==> config.mk <==
export PLATFORM = asap7
export DESIGN_NAME = ps2_key_decoder
export DESIGN_NICKNAME = d
export VERILOG_FILES = /design/src/rtl/ps2_pkg.sv /design/src/rtl/ps2_rx_frame.sv /design/src/rtl/ps2_key_decoder.sv
export SDC_FILE = /design/constraint.sdc
export NUM_CORES = 1
export LEC_CHECK = 0
export ABC_AREA = 1
export BUFFER_PORTS_ARGS = -buffer_cell BUFx2_ASAP7_75t_R
export CORE_ASPECT_RATIO = 1.5
export CORE_MARGIN = 1.5
export CORE_UTILIZATION = 35
export CORNER = BC
export CTS_CLUSTER_DIAMETER = 5
export CTS_CLUSTER_SIZE = 14
export DETAILED_ROUTE_END_ITERATION = 7
export PLACE_DENSITY_LB_ADDON = 0.08
export SLEW_MARGIN = 25
export SYNTH_ARGS = -nofsm -noshare
export SYNTH_HDL_FRONTEND = slang
export SYNTH_HIERARCHICAL = 1
export SYNTH_MINIMUM_KEEP_SIZE = 0
export SYNTH_SLANG_ARGS = --single-unit
==> constraint.sdc <==
# times in ps, capacitances in fF
create_clock -name clk -period 250 [get_ports clk]
set_input_delay 62.5 -clock clk [delete_from_list [all_inputs] [get_ports clk]]
set_output_delay 62.5 -clock clk [all_outputs]
set_load 0.5 [all_outputs]
==> src/rtl/ps2_pkg.sv <==
// Shared definitions for the PS/2 keyboard receiver: frame FSM encoding,
// scan-code constants and the mapping from codes to game keys.
package ps2_pkg;

  localparam int TIMEOUT_CYC_DEF = 100000;
  localparam int FILT_LEN_DEF    = 8;

  typedef enum logic [1:0] {
    ST_IDLE,
    ST_DATA,
    ST_PARITY,
    ST_STOP
  } rx_state_e;

  localparam logic [7:0] SC_EXT       = 8'hE0;
  localparam logic [7:0] SC_BRK       = 8'hF0;
  localparam logic [7:0] SC_LEFT_EXT  = 8'h6B;
  localparam logic [7:0] SC_RIGHT_EXT = 8'h74;
  localparam logic [7:0] SC_JUMP_EXT  = 8'h75;
  localparam logic [7:0] SC_LEFT      = 8'h1C;
  localparam logic [7:0] SC_RIGHT     = 8'h23;
  localparam logic [7:0] SC_JUMP      = 8'h29;
  localparam logic [7:0] SC_START     = 8'h5A;

  typedef enum logic [2:0] {
    KEY_NONE,
    KEY_LEFT,
    KEY_RIGHT,
    KEY_JUMP,
    KEY_START
  } key_id_e;

  // Extended codes (after E0) and plain codes live in separate tables.
  function automatic key_id_e map_key(input logic ext, input logic [7:0] code);
    key_id_e id;
    id = KEY_NONE;
    if (ext) begin
      case (code)
        SC_LEFT_EXT:  id = KEY_LEFT;
        SC_RIGHT_EXT: id = KEY_RIGHT;
        SC_JUMP_EXT:  id = KEY_JUMP;
        default:      id = KEY_NONE;
      endcase
    end else begin
      case (code)
        SC_LEFT:  id = KEY_LEFT;
        SC_RIGHT: id = KEY_RIGHT;
        SC_JUMP:  id = KEY_JUMP;
        SC_START: id = KEY_START;
        default:  id = KEY_NONE;
      endcase
    end
    return id;
  endfunction

endpackage

==> src/rtl/ps2_rx_frame.sv <==
// PS/2 frame receiver: synchronises the keyboard lines, deglitches the clock,
// and assembles 11-bit frames into bytes with parity/stop/timeout checking.
module ps2_rx_frame
  import ps2_pkg::*;
#(
  parameter int TIMEOUT_CYC = TIMEOUT_CYC_DEF,
  parameter int FILT_LEN    = FILT_LEN_DEF
) (
  input  logic       clk,
  input  logic       rstn,
  input  logic       ps2_clk,
  input  logic       ps2_data,
  output logic [7:0] byte_data,
  output logic       byte_valid,
  output logic       byte_err
);

  localparam int FCW = $clog2(FILT_LEN + 1);
  localparam int TCW = $clog2(TIMEOUT_CYC + 1);

  logic [1:0]     clk_sync;
  logic [1:0]     data_sync;
  logic [FCW-1:0] filt_cnt;
  logic           filt_clk;
  logic           filt_prev;
  logic           strobe;
  logic           bit_in;

  rx_state_e      state;
  logic [7:0]     shift;
  logic [2:0]     bit_cnt;
  logic           par_ok;
  logic [TCW-1:0] tmo_cnt;
  logic           tmo_hit;
  logic           stop_strobe;

  always_ff @(posedge clk) begin
    if (!rstn) begin
      clk_sync  <= 2'b11;
      data_sync <= 2'b11;
    end else begin
      clk_sync  <= {clk_sync[0], ps2_clk};
      data_sync <= {data_sync[0], ps2_data};
    end
  end

  // The filtered level only follows after FILT_LEN consecutive disagreeing samples.
  always_ff @(posedge clk) begin
    if (!rstn) begin
      filt_cnt  <= '0;
      filt_clk  <= 1'b1;
      filt_prev <= 1'b1;
    end else begin
      filt_prev <= filt_clk;
      if (clk_sync[1] == filt_clk) begin
        filt_cnt <= '0;
      end else if (filt_cnt == FCW'(FILT_LEN - 1)) begin
        filt_clk <= clk_sync[1];
        filt_cnt <= '0;
      end else begin
        filt_cnt <= filt_cnt + 1'b1;
      end
    end
  end

  assign strobe      = filt_prev & ~filt_clk;
  assign bit_in      = data_sync[1];
  assign tmo_hit     = (state != ST_IDLE) && !strobe && (tmo_cnt == TCW'(TIMEOUT_CYC - 1));
  assign stop_strobe = strobe && (state == ST_STOP);

  always_ff @(posedge clk) begin
    if (!rstn) begin
      state   <= ST_IDLE;
      shift   <= '0;
      bit_cnt <= '0;
      par_ok  <= 1'b0;
      tmo_cnt <= '0;
    end else begin
      if (state == ST_IDLE || strobe) begin
        tmo_cnt <= '0;
      end else begin
        tmo_cnt <= tmo_cnt + 1'b1;
      end

      if (tmo_hit) begin
        state   <= ST_IDLE;
        bit_cnt <= '0;
      end else if (strobe) begin
        case (state)
          ST_IDLE: begin
            if (!bit_in) begin
              state   <= ST_DATA;
              bit_cnt <= '0;
            end
          end
          ST_DATA: begin
            shift   <= {bit_in, shift[7:1]};
            bit_cnt <= bit_cnt + 1'b1;
            if (bit_cnt == 3'd7) begin
              state <= ST_PARITY;
            end
          end
          ST_PARITY: begin
            par_ok <= ^{shift, bit_in};
            state  <= ST_STOP;
          end
          ST_STOP: begin
            state <= ST_IDLE;
          end
          default: state <= ST_IDLE;
        endcase
      end
    end
  end

  // Events are flagged in the stop-strobe cycle; the decoder registers them.
  assign byte_data  = shift;
  assign byte_valid = stop_strobe && bit_in && par_ok;
  assign byte_err   = (stop_strobe && !(bit_in && par_ok)) || tmo_hit;

endmodule

==> src/rtl/ps2_key_decoder.sv <==
// PS/2 keyboard decoder: turns received bytes into scan codes and held-key
// levels for left/right/jump plus a start pulse on the first Enter press.
module ps2_key_decoder
  import ps2_pkg::*;
#(
  parameter int TIMEOUT_CYC = TIMEOUT_CYC_DEF,
  parameter int FILT_LEN    = FILT_LEN_DEF
) (
  input  logic       clk,
  input  logic       rstn,
  input  logic       ps2_clk,
  input  logic       ps2_data,
  output logic [7:0] scan_code,
  output logic       scan_valid,
  output logic       frame_err,
  output logic       key_left,
  output logic       key_right,
  output logic       key_jump,
  output logic       key_start
);

  logic [7:0] rx_byte;
  logic       rx_valid;
  logic       rx_err;
  logic       ext;
  logic       brk;
  logic       start_held;
  key_id_e    key_id;

  ps2_rx_frame #(
    .TIMEOUT_CYC (TIMEOUT_CYC),
    .FILT_LEN    (FILT_LEN)
  ) u_rx (
    .clk        (clk),
    .rstn       (rstn),
    .ps2_clk    (ps2_clk),
    .ps2_data   (ps2_data),
    .byte_data  (rx_byte),
    .byte_valid (rx_valid),
    .byte_err   (rx_err)
  );

  assign key_id = map_key(ext, rx_byte);

  // Prefix bytes only arm ext/brk; the next real code consumes and clears them.
  always_ff @(posedge clk) begin
    if (!rstn) begin
      scan_code  <= '0;
      scan_valid <= 1'b0;
      frame_err  <= 1'b0;
      key_left   <= 1'b0;
      key_right  <= 1'b0;
      key_jump   <= 1'b0;
      key_start  <= 1'b0;
      start_held <= 1'b0;
      ext        <= 1'b0;
      brk        <= 1'b0;
    end else begin
      scan_valid <= rx_valid;
      frame_err  <= rx_err;
      key_start  <= 1'b0;
      if (rx_err) begin
        ext <= 1'b0;
        brk <= 1'b0;
      end else if (rx_valid) begin
        if (rx_byte == SC_EXT) begin
          ext <= 1'b1;
        end else if (rx_byte == SC_BRK) begin
          brk <= 1'b1;
        end else begin
          scan_code <= rx_byte;
          ext       <= 1'b0;
          brk       <= 1'b0;
          case (key_id)
            KEY_LEFT:  key_left  <= !brk;
            KEY_RIGHT: key_right <= !brk;
            KEY_JUMP:  key_jump  <= !brk;
            KEY_START: begin
              start_held <= !brk;
              key_start  <= !brk && !start_held;
            end
            default: ;
          endcase
        end
      end
    end
  end

endmodule

==> parameters.txt, run 1 <==
Parameter                              Value

Outcome
  Result of the run    finished clean

Placement
  DP Wirelength    698.5 um
  Number of buffers added on ports    17
  Final GP Congestion    0.5315
  Cell total after placement    527
  Cell area reported after detailed placement    53.55 sq um

Synth
  Synthesized netlist net count    410
  Number of warning messages in the yosys log    33
  Mean cell area of the mapped netlist    0.1223 sq um
  Cell type with the highest aggregate area in the netlist    DFFHQNx1
  Syn Inst Count    406
  Top cells by area in the synthesized netlist    DFFHQNx1 (34%), NAND2x1 (8.1%), OA21x2 (8.0%)
  Number of storage elements in the synthesis netlist    58
  Sequential cell area fraction in the yosys report    34.06%
  Synthesized area    49.66 sq um
  Top-area cell type share of the netlist area    34.06%
  Distinct cell type count after synthesis    31

Clock network
  Number of sinks on the clock net    58
  Clock slew seen by the registers of the worst setup and hold paths    16 ps
  Resized Gates After CTS    0
  Largest buffer count on any clock path    2
  Post-CTS Hold Fix Bufs    0
  Post-CTS setup buffer count    0
  Number of buffers created by CTS    9
  CTS tree    done
  CTS Root Cell    BUFx4
  Deepest level of the CTS H-tree    3
  Clock insertion delay at the later pin of the skew report    46 ps

Worst setup path
  Worst Reg-to-Reg Cells    12
  Worst R2R Setup Slack    15 ps
  Highest fanout seen on the critical path    5
  Termination of the worst setup path    key_jump
  Ordered cell list for the critical path    INVx2 > NOR2x2 > AND3x2 > AND3x1 > INVx2 > NOR2x1 > INVx1 > AOI21x1 > NAND2x1 > AOI21x1 > NAND3x1 > AOI21x1
  Most repeated library cell on the critical path    AOI21x1
  Dominant delay contributor by cell family on the critical path    simple AND/OR/NAND/NOR gates
  Worst Setup End Kind    register
  WP buf/inv    3
  Destination of the worst register-to-register timing path    key_jump
  Logic depth of the worst path, buffers included    12
  Critical-path cell with the highest stage delay    DFFHQNx1
  Critical path startpoint category    register
  Crit path required time    287 ps
  Crit. Startpoint    u_rx/filt_clk
  Reg2reg start    u_rx/filt_clk
  Arrival time worst endpoint    272 ps
  CP Class    register to register
  Critical Path Max Stage Delay    43 ps

Layout
  Layout overhead on the synthesized area    12.21%
  Area occupied by multi-input gates    28.01 sq um
  Fraction of final layout cells sized beyond drive strength 1    32.49%
  Antenna diodes    0
  Post-route standard cell area excluding fillers    55.72 sq um
  Number of nets in the finished design    436
  Non-filler cells, final    543
  Filler cells    717
  Register Area    16.91 sq um

Timing
  Count of final setup violators    0
  Actual transition at the worst max-transition pin    82.09 ps
  Period utilization    94.06%
  Fin Clk Skew    2.740 ps
  Final Max Tran Viols    0
  Achievable clock frequency    4.253 GHz
  Final TNS setup    0 ps
  Number of hold violations in the final report    0
  Final worst path period need    235.1 ps
  Setup repair after global routing missed its margin    no
  Max-slew headroom at the worst pin    74.35%

Detailed routing
  DR DRC count    0
  Average detailed-routed wire length per instance    1.600 um
  Starting DRT DRC Count    54
  Count of TritonRoute iterations in the first routing pass    2
  Vias per std cell    5.617
  Wire length reported by the detailed router    869 um
  Number of vias in the routed layout    3050
  Post-DRT Antenna Nets    0

Worst hold path
  Type of the tightest min-delay check    input port to register
  Number of cells on the worst hold path    2

Die
  Core Box Area    138.3 sq um
  Total die area    223.8 sq um
  Row count    53
  Die Span Y    17.59 um
  Horiz. Die Dim    12.73 um
  Initial standard-cell utilization of the core    35.90%
  Number of primary I/O pins    18

Power and ir drop
  Total power per unit cell area    12910 nW/um^2
  Leakage power figure    36.32 nW
  Worst voltage drop across the vdd grid    3.594 mV

Global routing
  Global-route wire length before repair    1459 um
  All-Layer GR Usage    5.114%
  Maximum number of pins on one net before global-route repair    14
  Vias in the first global route    3144
  Residual overflow from global routing    0

Run
  Maximum Capacitance Violations    0
## flip-flops by register name, indices dropped and copies added (netlist names), 2 cells and up
name and cells:
u_rx/data_sync 2, u_rx/clk_sync 2, u_rx/bit_cnt 3, u_rx/tmo_cnt 17, scan_code 8, u_rx/filt_cnt 4
u_rx/state 2, u_rx/byte_data 8
## worst register-to-register path, stage delays in order, from the launching register on
cell	delay (ps)
DFFHQNx1	43
INVx2	11
NOR2x2	13
AND3x2	28
AND3x1	26
INVx2	11
NOR2x1	13
INVx1	12
AOI21x1	18
NAND2x1	14
AOI21x1	17
NAND3x1	10
AOI21x1	10
## final cells by class
| class | count | area share [%] |
|---|---|---|
| Multi-Input combinational cell | 262 | 50.26 |
| Sequential cell | 58 | 30.35 |
| Inverter | 75 | 6.332 |
| Tap cell | 106 | 5.547 |
| Timing Repair Buffer | 26 | 3.637 |
| Clock buffer | 14 | 3.611 |
| Clock inverter | 2 | 0.2616 |
## synth_stat cells
| library cell | n |
|---|---|
| AND4x1 | 3 |
| AND3x2 | 1 |
| AOI211x1 | 4 |
| OR3x1 | 1 |
| OAI21x1 | 17 |
| BUFx2 | 4 |
| NOR3x1 | 2 |
| XNOR2x1 | 1 |
| DFFHQNx1 | 58 |
| OR2x2 | 4 |
| BUFx4f | 1 |
| NAND2x2 | 4 |
| AOI21x1 | 19 |
| INVx3 | 1 |
| XOR2x2 | 11 |
| AND2x2 | 12 |
| AND3x1 | 21 |
| NOR2x2 | 8 |
| AND3x4 | 3 |
| INVx2 | 9 |
| OA21x2 | 39 |
| OR4x1 | 1 |
| NAND2x1 | 46 |
| XNOR2x2 | 5 |
| BUFx3 | 1 |
| BUFx6f | 5 |
| INVx1 | 63 |
| NOR2x1 | 39 |
| AO21x1 | 13 |
| NAND3x1 | 8 |
| INVx4 | 2 |
## cell usage in the layout (no fill, tap or decap), drive strengths merged
cell type	n
XOR2	11
AND3	25
AOI21	19
OAI21	17
AND4	3
BUF	40
XNOR2	6
AOI211	4
NOR2	47
OR3	1
OR2	4
OR4	1
INV	77
OA21	39
NAND2	50
NOR3	2
AO21	13
AND2	12
NAND3	8
DFFHQN	58
## cells by family after synthesis
logic type | Yosys count | share of synthesized area, %
xor gates and xnor gates | 17 | 5.520
DFF | 58 | 34.06
AOI/OAI and AO/OA | 92 | 20.17
buffers and inverters | 86 | 9.571
and+or+nand+nor | 153 | 30.68
## how the worst min path moves through the flow
stage,from,endpoint,slack (ps)
6_report,ps2_clk,u_rx/clk_sync[0],30
5_1_grt,ps2_data,u_rx/data_sync[0],27
4_1_cts,ps2_data,u_rx/data_sync[0],28
3_5_place_dp,u_rx/data_sync[0],u_rx/data_sync[1],31
3_3_place_gp,u_rx/data_sync[0],u_rx/data_sync[1],31
2_1_floorplan,u_rx/clk_sync[0],u_rx/clk_sync[1],30
## layer usage
layer  wire (um)  GRT usage, %  part of all wire (%)  vias to the layer above
M3           505         12.13                    58                       59
M2           313         9.285                    36                     1642
M6             0             0                     0                        0
M7             0             0                     0                        -
M5            22         1.651                   2.5                        0
M1             -             -                     -                     1326
M4            27         1.446                   3.1                       23
## power by group
part	internal [mW]	total [mW]	leakage, nW	switching (mW)
clock network	0.211	0.351	1.83	0.140
registers	0.350	0.350	9.37	0.000743
logic	0.00864	0.0180	25.1	0.00937
## stage by stage
stage	hold WS [ps]	utilization [%]	setup slack (ps)	total power [mW]
2_1_floorplan	30.38	-	6.936	0.3769
3_3_place_gp	30.58	38.72	14.80	0.3813
3_5_place_dp	30.88	38.72	12.98	0.3814
4_1_cts	27.69	40.28	11.67	0.7244
5_1_grt	26.88	40.29	1.884	0.7353
6_report	29.55	40.29	14.86	0.7196
Power figures use the tool's default switching activity.
==> inputs of run 2 (changes only) <==
- ABC_AREA: 1 -> not set
- MAX_ROUTING_LAYER: not set -> M5
==> parameters.txt, run 2 <==
Parameter                              Value

Detailed routing
  Number of vias in the routed layout    2597 (was 3050)
  Average detailed-routed wire length per instance    1.519 um (was 1.600 um)
  Post-DRT Antenna Nets    0 (unchanged)
  Count of TritonRoute iterations in the first routing pass    4 (was 2)
  Wire length reported by the detailed router    667 um (was 869 um)
  DR DRC count    0 (unchanged)
  Starting DRT DRC Count    44 (was 54)
  Vias per std cell    5.916 (was 5.617)

Timing
  Final Max Tran Viols    0 (unchanged)
  Final TNS setup    0 ps (unchanged)
  Number of hold violations in the final report    0 (unchanged)
  Fin Clk Skew    2.315 ps (was 2.740 ps)
  Period utilization    93.19% (was 94.06%)
  Setup repair after global routing missed its margin    no (unchanged)
  Actual transition at the worst max-transition pin    118.1 ps (was 82.09 ps)
  Final worst path period need    233.0 ps (was 235.1 ps)
  Max-slew headroom at the worst pin    63.10% (was 74.35%)
  Count of final setup violators    0 (unchanged)
  Achievable clock frequency    4.292 GHz (was 4.253 GHz)

Clock network
  Number of sinks on the clock net    58 (unchanged)
  Clock slew seen by the registers of the worst setup and hold paths    15 ps (was 16 ps)
  Post-CTS Hold Fix Bufs    0 (unchanged)
  Largest buffer count on any clock path    2 (unchanged)
  Clock insertion delay at the later pin of the skew report    45 ps (was 46 ps)
  Number of buffers created by CTS    9 (unchanged)
  Post-CTS setup buffer count    0 (unchanged)
  Deepest level of the CTS H-tree    3 (unchanged)
  CTS tree    done (unchanged)
  Resized Gates After CTS    0 (unchanged)
  CTS Root Cell    BUFx4 (unchanged)

Layout
  Number of nets in the finished design    344 (was 436)
  Layout Utilization    41.95% (was 40.29%)
  Leading cell type in the layout, fill and taps excluded    DFFHQNx1 (was INVx1)
  Antenna diodes    0 (unchanged)
  Flip-flop count of the largest register, all copies and words added    17 (unchanged)
  Non-filler cells, final    439 (was 543)
  Register with the most flip-flops    u_rx/tmo_cnt (unchanged)
  Fraction of final layout cells sized beyond drive strength 1    36.81% (was 32.49%)
  Layout overhead on the synthesized area    16.51% (was 12.21%)
  Highest-count cells in the layout ignoring fill and taps    DFFHQNx1 (58), INVx1 (48), NAND2x1 (38) (was INVx1 (63), DFFHQNx1 (58), NAND2x1 (46))
  Post-route standard cell area excluding fillers    46.00 sq um (was 55.72 sq um)

Worst hold path
  Type of the tightest min-delay check    input port to register (unchanged)
  Number of cells on the worst hold path    3 (was 2)
  Hold worst-path end    u_rx/data_sync[0] (was u_rx/clk_sync[0])
  Hold wc startpoint    ps2_data (was ps2_clk)

Worst setup path
  Worst Setup End Kind    register (unchanged)
  Arrival time worst endpoint    277 ps (was 272 ps)
  Critical path startpoint category    register (unchanged)
  CP Class    register to register (unchanged)
  Reg2reg start    u_rx/tmo_cnt[10] (was u_rx/filt_clk)
  Highest fanout seen on the critical path    10 (was 5)
  Crit path required time    294 ps (was 287 ps)
  Worst Reg-to-Reg Cells    9 (was 12)
  Worst R2R Setup Slack    17 ps (was 15 ps)
  Destination of the worst register-to-register timing path    scan_code[4] (was key_jump)

Global routing
  Maximum number of pins on one net before global-route repair    21 (was 14)
  GR Layer Usage M3    9.442% (was 12.13%)
  Residual overflow from global routing    0 (unchanged)
  Gr busiest metal    M2 (was M3)
  All-Layer GR Usage    6.051% (was 5.114%)
  M4 usage in global routing    1.155% (was 1.446%)
  Global-route wire length before repair    1133 um (was 1459 um)
  Grt M2 use    9.717% (was 9.285%)
  Vias in the first global route    2585 (was 3144)

Power and ir drop
  Worst voltage drop across the vdd grid    2.779 mV (was 3.594 mV)
  Total power per unit cell area    14550 nW/um^2 (was 12910 nW/um^2)
  Leakage power figure    30.56 nW (was 36.32 nW)
  Overall Power    669.4 uW (was 719.6 uW)

Die
  Die Span Y    16.01 um (was 17.59 um)
  Number of primary I/O pins    18 (unchanged)
  Row count    47 (was 53)
  Total die area    186.8 sq um (was 223.8 sq um)
  Core Box Area    109.6 sq um (was 138.3 sq um)
  Horiz. Die Dim    11.67 um (was 12.73 um)
  Initial standard-cell utilization of the core    36.01% (was 35.90%)

Placement
  Final GP Congestion    0.5611 (was 0.5315)
  Number of buffers added on ports    17 (unchanged)
  Cell total after placement    423 (was 527)
  Cell area reported after detailed placement    44.12 sq um (was 53.55 sq um)
  DP Wirelength    489.6 um (was 698.5 um)

Synth
  Cell type with the highest aggregate area in the netlist    DFFHQNx1 (unchanged)
  Distinct cell type count after synthesis    30 (was 31)
  Number of warning messages in the yosys log    33 (unchanged)
  Number of storage elements in the synthesis netlist    58 (unchanged)
  Top cells by area in the synthesized netlist    DFFHQNx1 (43%), NAND2x1 (8.4%), OA211x2 (5.6%) (was DFFHQNx1 (34%), NAND2x1 (8.1%), OA21x2 (8.0%))
  Top-area cell type share of the netlist area    42.84% (was 34.06%)
  Commonest cells post-synth    DFFHQNx1 (58), INVx1 (48), NAND2x1 (38) (was INVx1 (63), DFFHQNx1 (58), NAND2x1 (46))
  Syn Inst Count    306 (was 406)
  Mean cell area of the mapped netlist    0.1290 sq um (was 0.1223 sq um)
  Synthesized area    39.48 sq um (was 49.66 sq um)
  Most instantiated flip-flop cell in the synthesis netlist    DFFHQNx1 (unchanged)
  Async set-or-reset flop fraction in the synthesized netlist    0% (unchanged)
  Synthesized netlist net count    310 (was 410)
  Sequential cell area fraction in the yosys report    42.84% (was 34.06%)
  Library cell with the highest instance count after synthesis    DFFHQNx1 (was INVx1)

Run
  Maximum Capacitance Violations    0 (unchanged)

Outcome
  Result of the run    finished clean (unchanged)
[run 2: cell types whose count changed after synthesis, moves of 8 or more]
cell     change
NOR2x2       -8
INVx2        -9
AOI21x1     -16
AO21x1      -10
OAI21x1      -9
NOR2x1      -34
INVx1       -15
OA21x2      -23
OA211x2     +19
NAND2x1      -8
[run 2: cell type report]
cell class / instances / area (sq um)
fillers: 543 / 63.64
well taps: 94 / 2.741
flip-flops and latches: 58 / 16.91
clock buffers: 16 / 1.881
repair buffers: 33 / 2.639
multi-input cells: 189 / 19.65
inverters: 49 / 2.172
[run 2: stage by stage]
step                      hold slack [ps]  setup slack [ps]
after floorplan                     30.38             8.213
after global placement              30.62             14.05
after detailed placement            31.15             11.68
after CTS                           24.61             16.92
after global routing                23.97             7.653
final                               25.49             17.02
[run 2: where the power goes]
group,internal (mW),switching (mW),total [mW]
clock network,0.178,0.127,0.305
registers,0.350,0.000836,0.351
logic,0.00585,0.00729,0.0132
[run 2: cells by family (layout without fill, tap and decap cells)]
family / count (synthesis) / after routing / synth area share, %
simple gates: 123 / 123 / 29.47
buf+inv: 59 / 98 / 7.386
flops: 58 / 58 / 42.84
compound gates: 52 / 52 / 14.62
xor+xnor: 14 / 14 / 5.687
[run 2: how the worst max path moves through the flow]
stage	to	slack, ps	start
after CTS	scan_code[4]	17	u_rx/tmo_cnt[10]
after floorplan	key_jump	8	u_rx/filt_clk
after detailed placement	scan_code[1]	12	u_rx/tmo_cnt[7]
after global placement	scan_code[4]	14	u_rx/tmo_cnt[10]
final	scan_code[4]	17	u_rx/tmo_cnt[10]
after global routing	scan_code[1]	8	u_rx/tmo_cnt[7]
[run 2: worst max-delay path: stages (launching register included)]
cell	delay [ps]
DFFHQNx1	38
OR2x2	18
OR5x1	31
OR4x1	31
NAND2x1	15
OR2x2	20
AO21x1	21
BUFx3	24
NAND2x1	7
OA211x2	25
[run 2: routing by layer]
layer	wire (um)	up-vias
M2	277	1376
M7	0	-
M6	0	0
M3	338	95
M4	30	28
M1	-	1098
M5	21	0
==> inputs of run 3 (changes only) <==
- PLACE_DENSITY_LB_ADDON: 0.08 -> not set
==> parameters.txt, run 3 (synthesized netlist as in run 2, its figures left out) <==
Parameter                              Value

Die
  Die Span Y    16.01 um (unchanged)
  Total die area    186.8 sq um (unchanged)
  Initial standard-cell utilization of the core    36.01% (unchanged)
  Core Box Area    109.6 sq um (unchanged)
  Row count    47 (unchanged)
  Number of primary I/O pins    18 (unchanged)
  Horiz. Die Dim    11.67 um (unchanged)

Layout
  Number of nets in the finished design    346 (was 344)
  Leading cell type in the layout, fill and taps excluded    DFFHQNx1 (unchanged)
  Register with the most flip-flops    u_rx/tmo_cnt (unchanged)
  Highest-count cells in the layout ignoring fill and taps    DFFHQNx1 (58), INVx1 (48), NAND2x1 (38) (unchanged)
  Antenna diodes    0 (unchanged)
  Flip-flop count of the largest register, all copies and words added    17 (unchanged)
  Layout Utilization    41.68% (was 41.95%)
  Fraction of final layout cells sized beyond drive strength 1    36.44% (was 36.81%)
  Layout overhead on the synthesized area    15.73% (was 16.51%)

Clock network
  Post-CTS setup buffer count    0 (unchanged)
  CTS tree    done (unchanged)
  Clock slew seen by the registers of the worst setup and hold paths    14 ps (was 15 ps)
  Deepest level of the CTS H-tree    3 (unchanged)
  CTS Root Cell    BUFx4 (unchanged)
  Clock insertion delay at the later pin of the skew report    45 ps (about the same)
  Post-CTS Hold Fix Bufs    0 (unchanged)
  Resized Gates After CTS    0 (unchanged)
  Number of buffers created by CTS    9 (unchanged)
  Largest buffer count on any clock path    2 (unchanged)
  Number of sinks on the clock net    58 (unchanged)

Placement
  DP Wirelength    473.1 um (was 489.6 um)
  Number of buffers added on ports    17 (unchanged)
  Final GP Congestion    0.5717 (was 0.5611)

Detailed routing
  Average detailed-routed wire length per instance    1.455 um (was 1.519 um)
  Starting DRT DRC Count    57 (was 44)
  DR DRC count    0 (unchanged)
  Post-DRT Antenna Nets    0 (unchanged)
  Wire length reported by the detailed router    636 um (was 667 um)
  Vias per std cell    5.799 (was 5.916)
  Number of vias in the routed layout    2534 (was 2597)
  Count of TritonRoute iterations in the first routing pass    3 (was 4)

Power and ir drop
  Worst voltage drop across the vdd grid    2.447 mV (was 2.779 mV)
  Total power per unit cell area    13310 nW/um^2 (was 14550 nW/um^2)
  Leakage power figure    30.49 nW (was 30.56 nW)

Run
  Maximum Capacitance Violations    0 (unchanged)

Worst setup path
  Worst Setup End Kind    register (unchanged)
  CP Class    register to register (unchanged)
  Critical path startpoint category    register (unchanged)
  Highest fanout seen on the critical path    6 (was 10)
  Crit path required time    292 ps (was 294 ps)
  Arrival time worst endpoint    280 ps (was 277 ps)

Outcome
  Result of the run    finished clean (unchanged)

Timing
  Achievable clock frequency    4.206 GHz (was 4.292 GHz)
  Count of final setup violators    0 (unchanged)
  Period utilization    95.11% (was 93.19%)
  Number of hold violations in the final report    0 (unchanged)
  Fin Clk Skew    2.549 ps (was 2.315 ps)
  Final worst path period need    237.8 ps (was 233.0 ps)
  Actual transition at the worst max-transition pin    114.8 ps (was 118.1 ps)
  Hold slack    26.03 ps (was 25.49 ps)
  Max-slew headroom at the worst pin    64.14% (was 63.10%)
  Final TNS setup    0 ps (unchanged)
  Final Max Tran Viols    0 (unchanged)
  Setup repair after global routing missed its margin    no (unchanged)

Global routing
  Vias in the first global route    2520 (was 2585)
  Maximum number of pins on one net before global-route repair    22 (was 21)
  Global-route wire length before repair    1101 um (was 1133 um)
  All-Layer GR Usage    5.776% (was 6.051%)
  Residual overflow from global routing    0 (unchanged)

Worst hold path
  Type of the tightest min-delay check    input port to register (unchanged)
-- run 3: routing by layer --
metal  track usage [%]  vias up  wire [um]
M2               8.991     1363        263
M5               1.775        0         13
M4               1.754       16         27
M3               9.062       57        331
M6                   -        0          0
M7                   -        -          0
M1                   -     1098          -
-- run 3: worst paths after layout --
kind	from	end	slack [ps]	cells past startpoint
setup reg to reg	u_rx/tmo_cnt[10]	key_left	12	9
hold reg to reg	u_rx/clk_sync[0]	u_rx/clk_sync[1]	30	1
hold / removal	ps2_clk	u_rx/clk_sync[0]	26	3
setup / recovery	u_rx/tmo_cnt[10]	key_left	12	9
-- run 3: through the flow --
| step | instances | area [sq um] | setup slack, ps | total power [mW] |
|---|---|---|---|---|
| after floorplan | 306 | 39.48 | 8.213 | 0.3741 |
| after global placement | 425 | 44.35 | 11.13 | 0.3765 |
| after detailed placement | 425 | 44.35 | 6.944 | 0.3766 |
| after CTS | 437 | 45.69 | 12.01 | 0.6122 |
| after global routing | 437 | 45.69 | 5.133 | 0.6235 |
| final | 437 | 45.69 | 12.23 | 0.6084 |
-- run 3: layout make-up --
cell class | count | area, sq um
well taps | 94 | 2.741
flip-flops and latches | 58 | 16.91
clock buffers | 12 | 1.341
multi-input cells | 189 | 19.65
inverters | 49 | 2.172
fillers | 529 | 63.95
repair buffers | 35 | 2.872
-- run 3: worst max-delay path, stage by stage (launching register included) --
cell and delay (ps):
DFFHQNx1 38, OR2x2 18, OR5x1 31, OR4x1 31
NAND2x1 14, OR2x2 20, AO21x1 25, NOR2x1 18
AND5x1 22, AO21x2 17
-- run 3: power by group --
group | switching (mW) | leakage [nW] | internal, mW
Sequential | 0.000927 | 9.37 | 0.350
Combinational | 0.00713 | 20.1 | 0.00617
Clock | 0.117 | 1.04 | 0.127
Total | 0.125 | 30.5 | 0.484
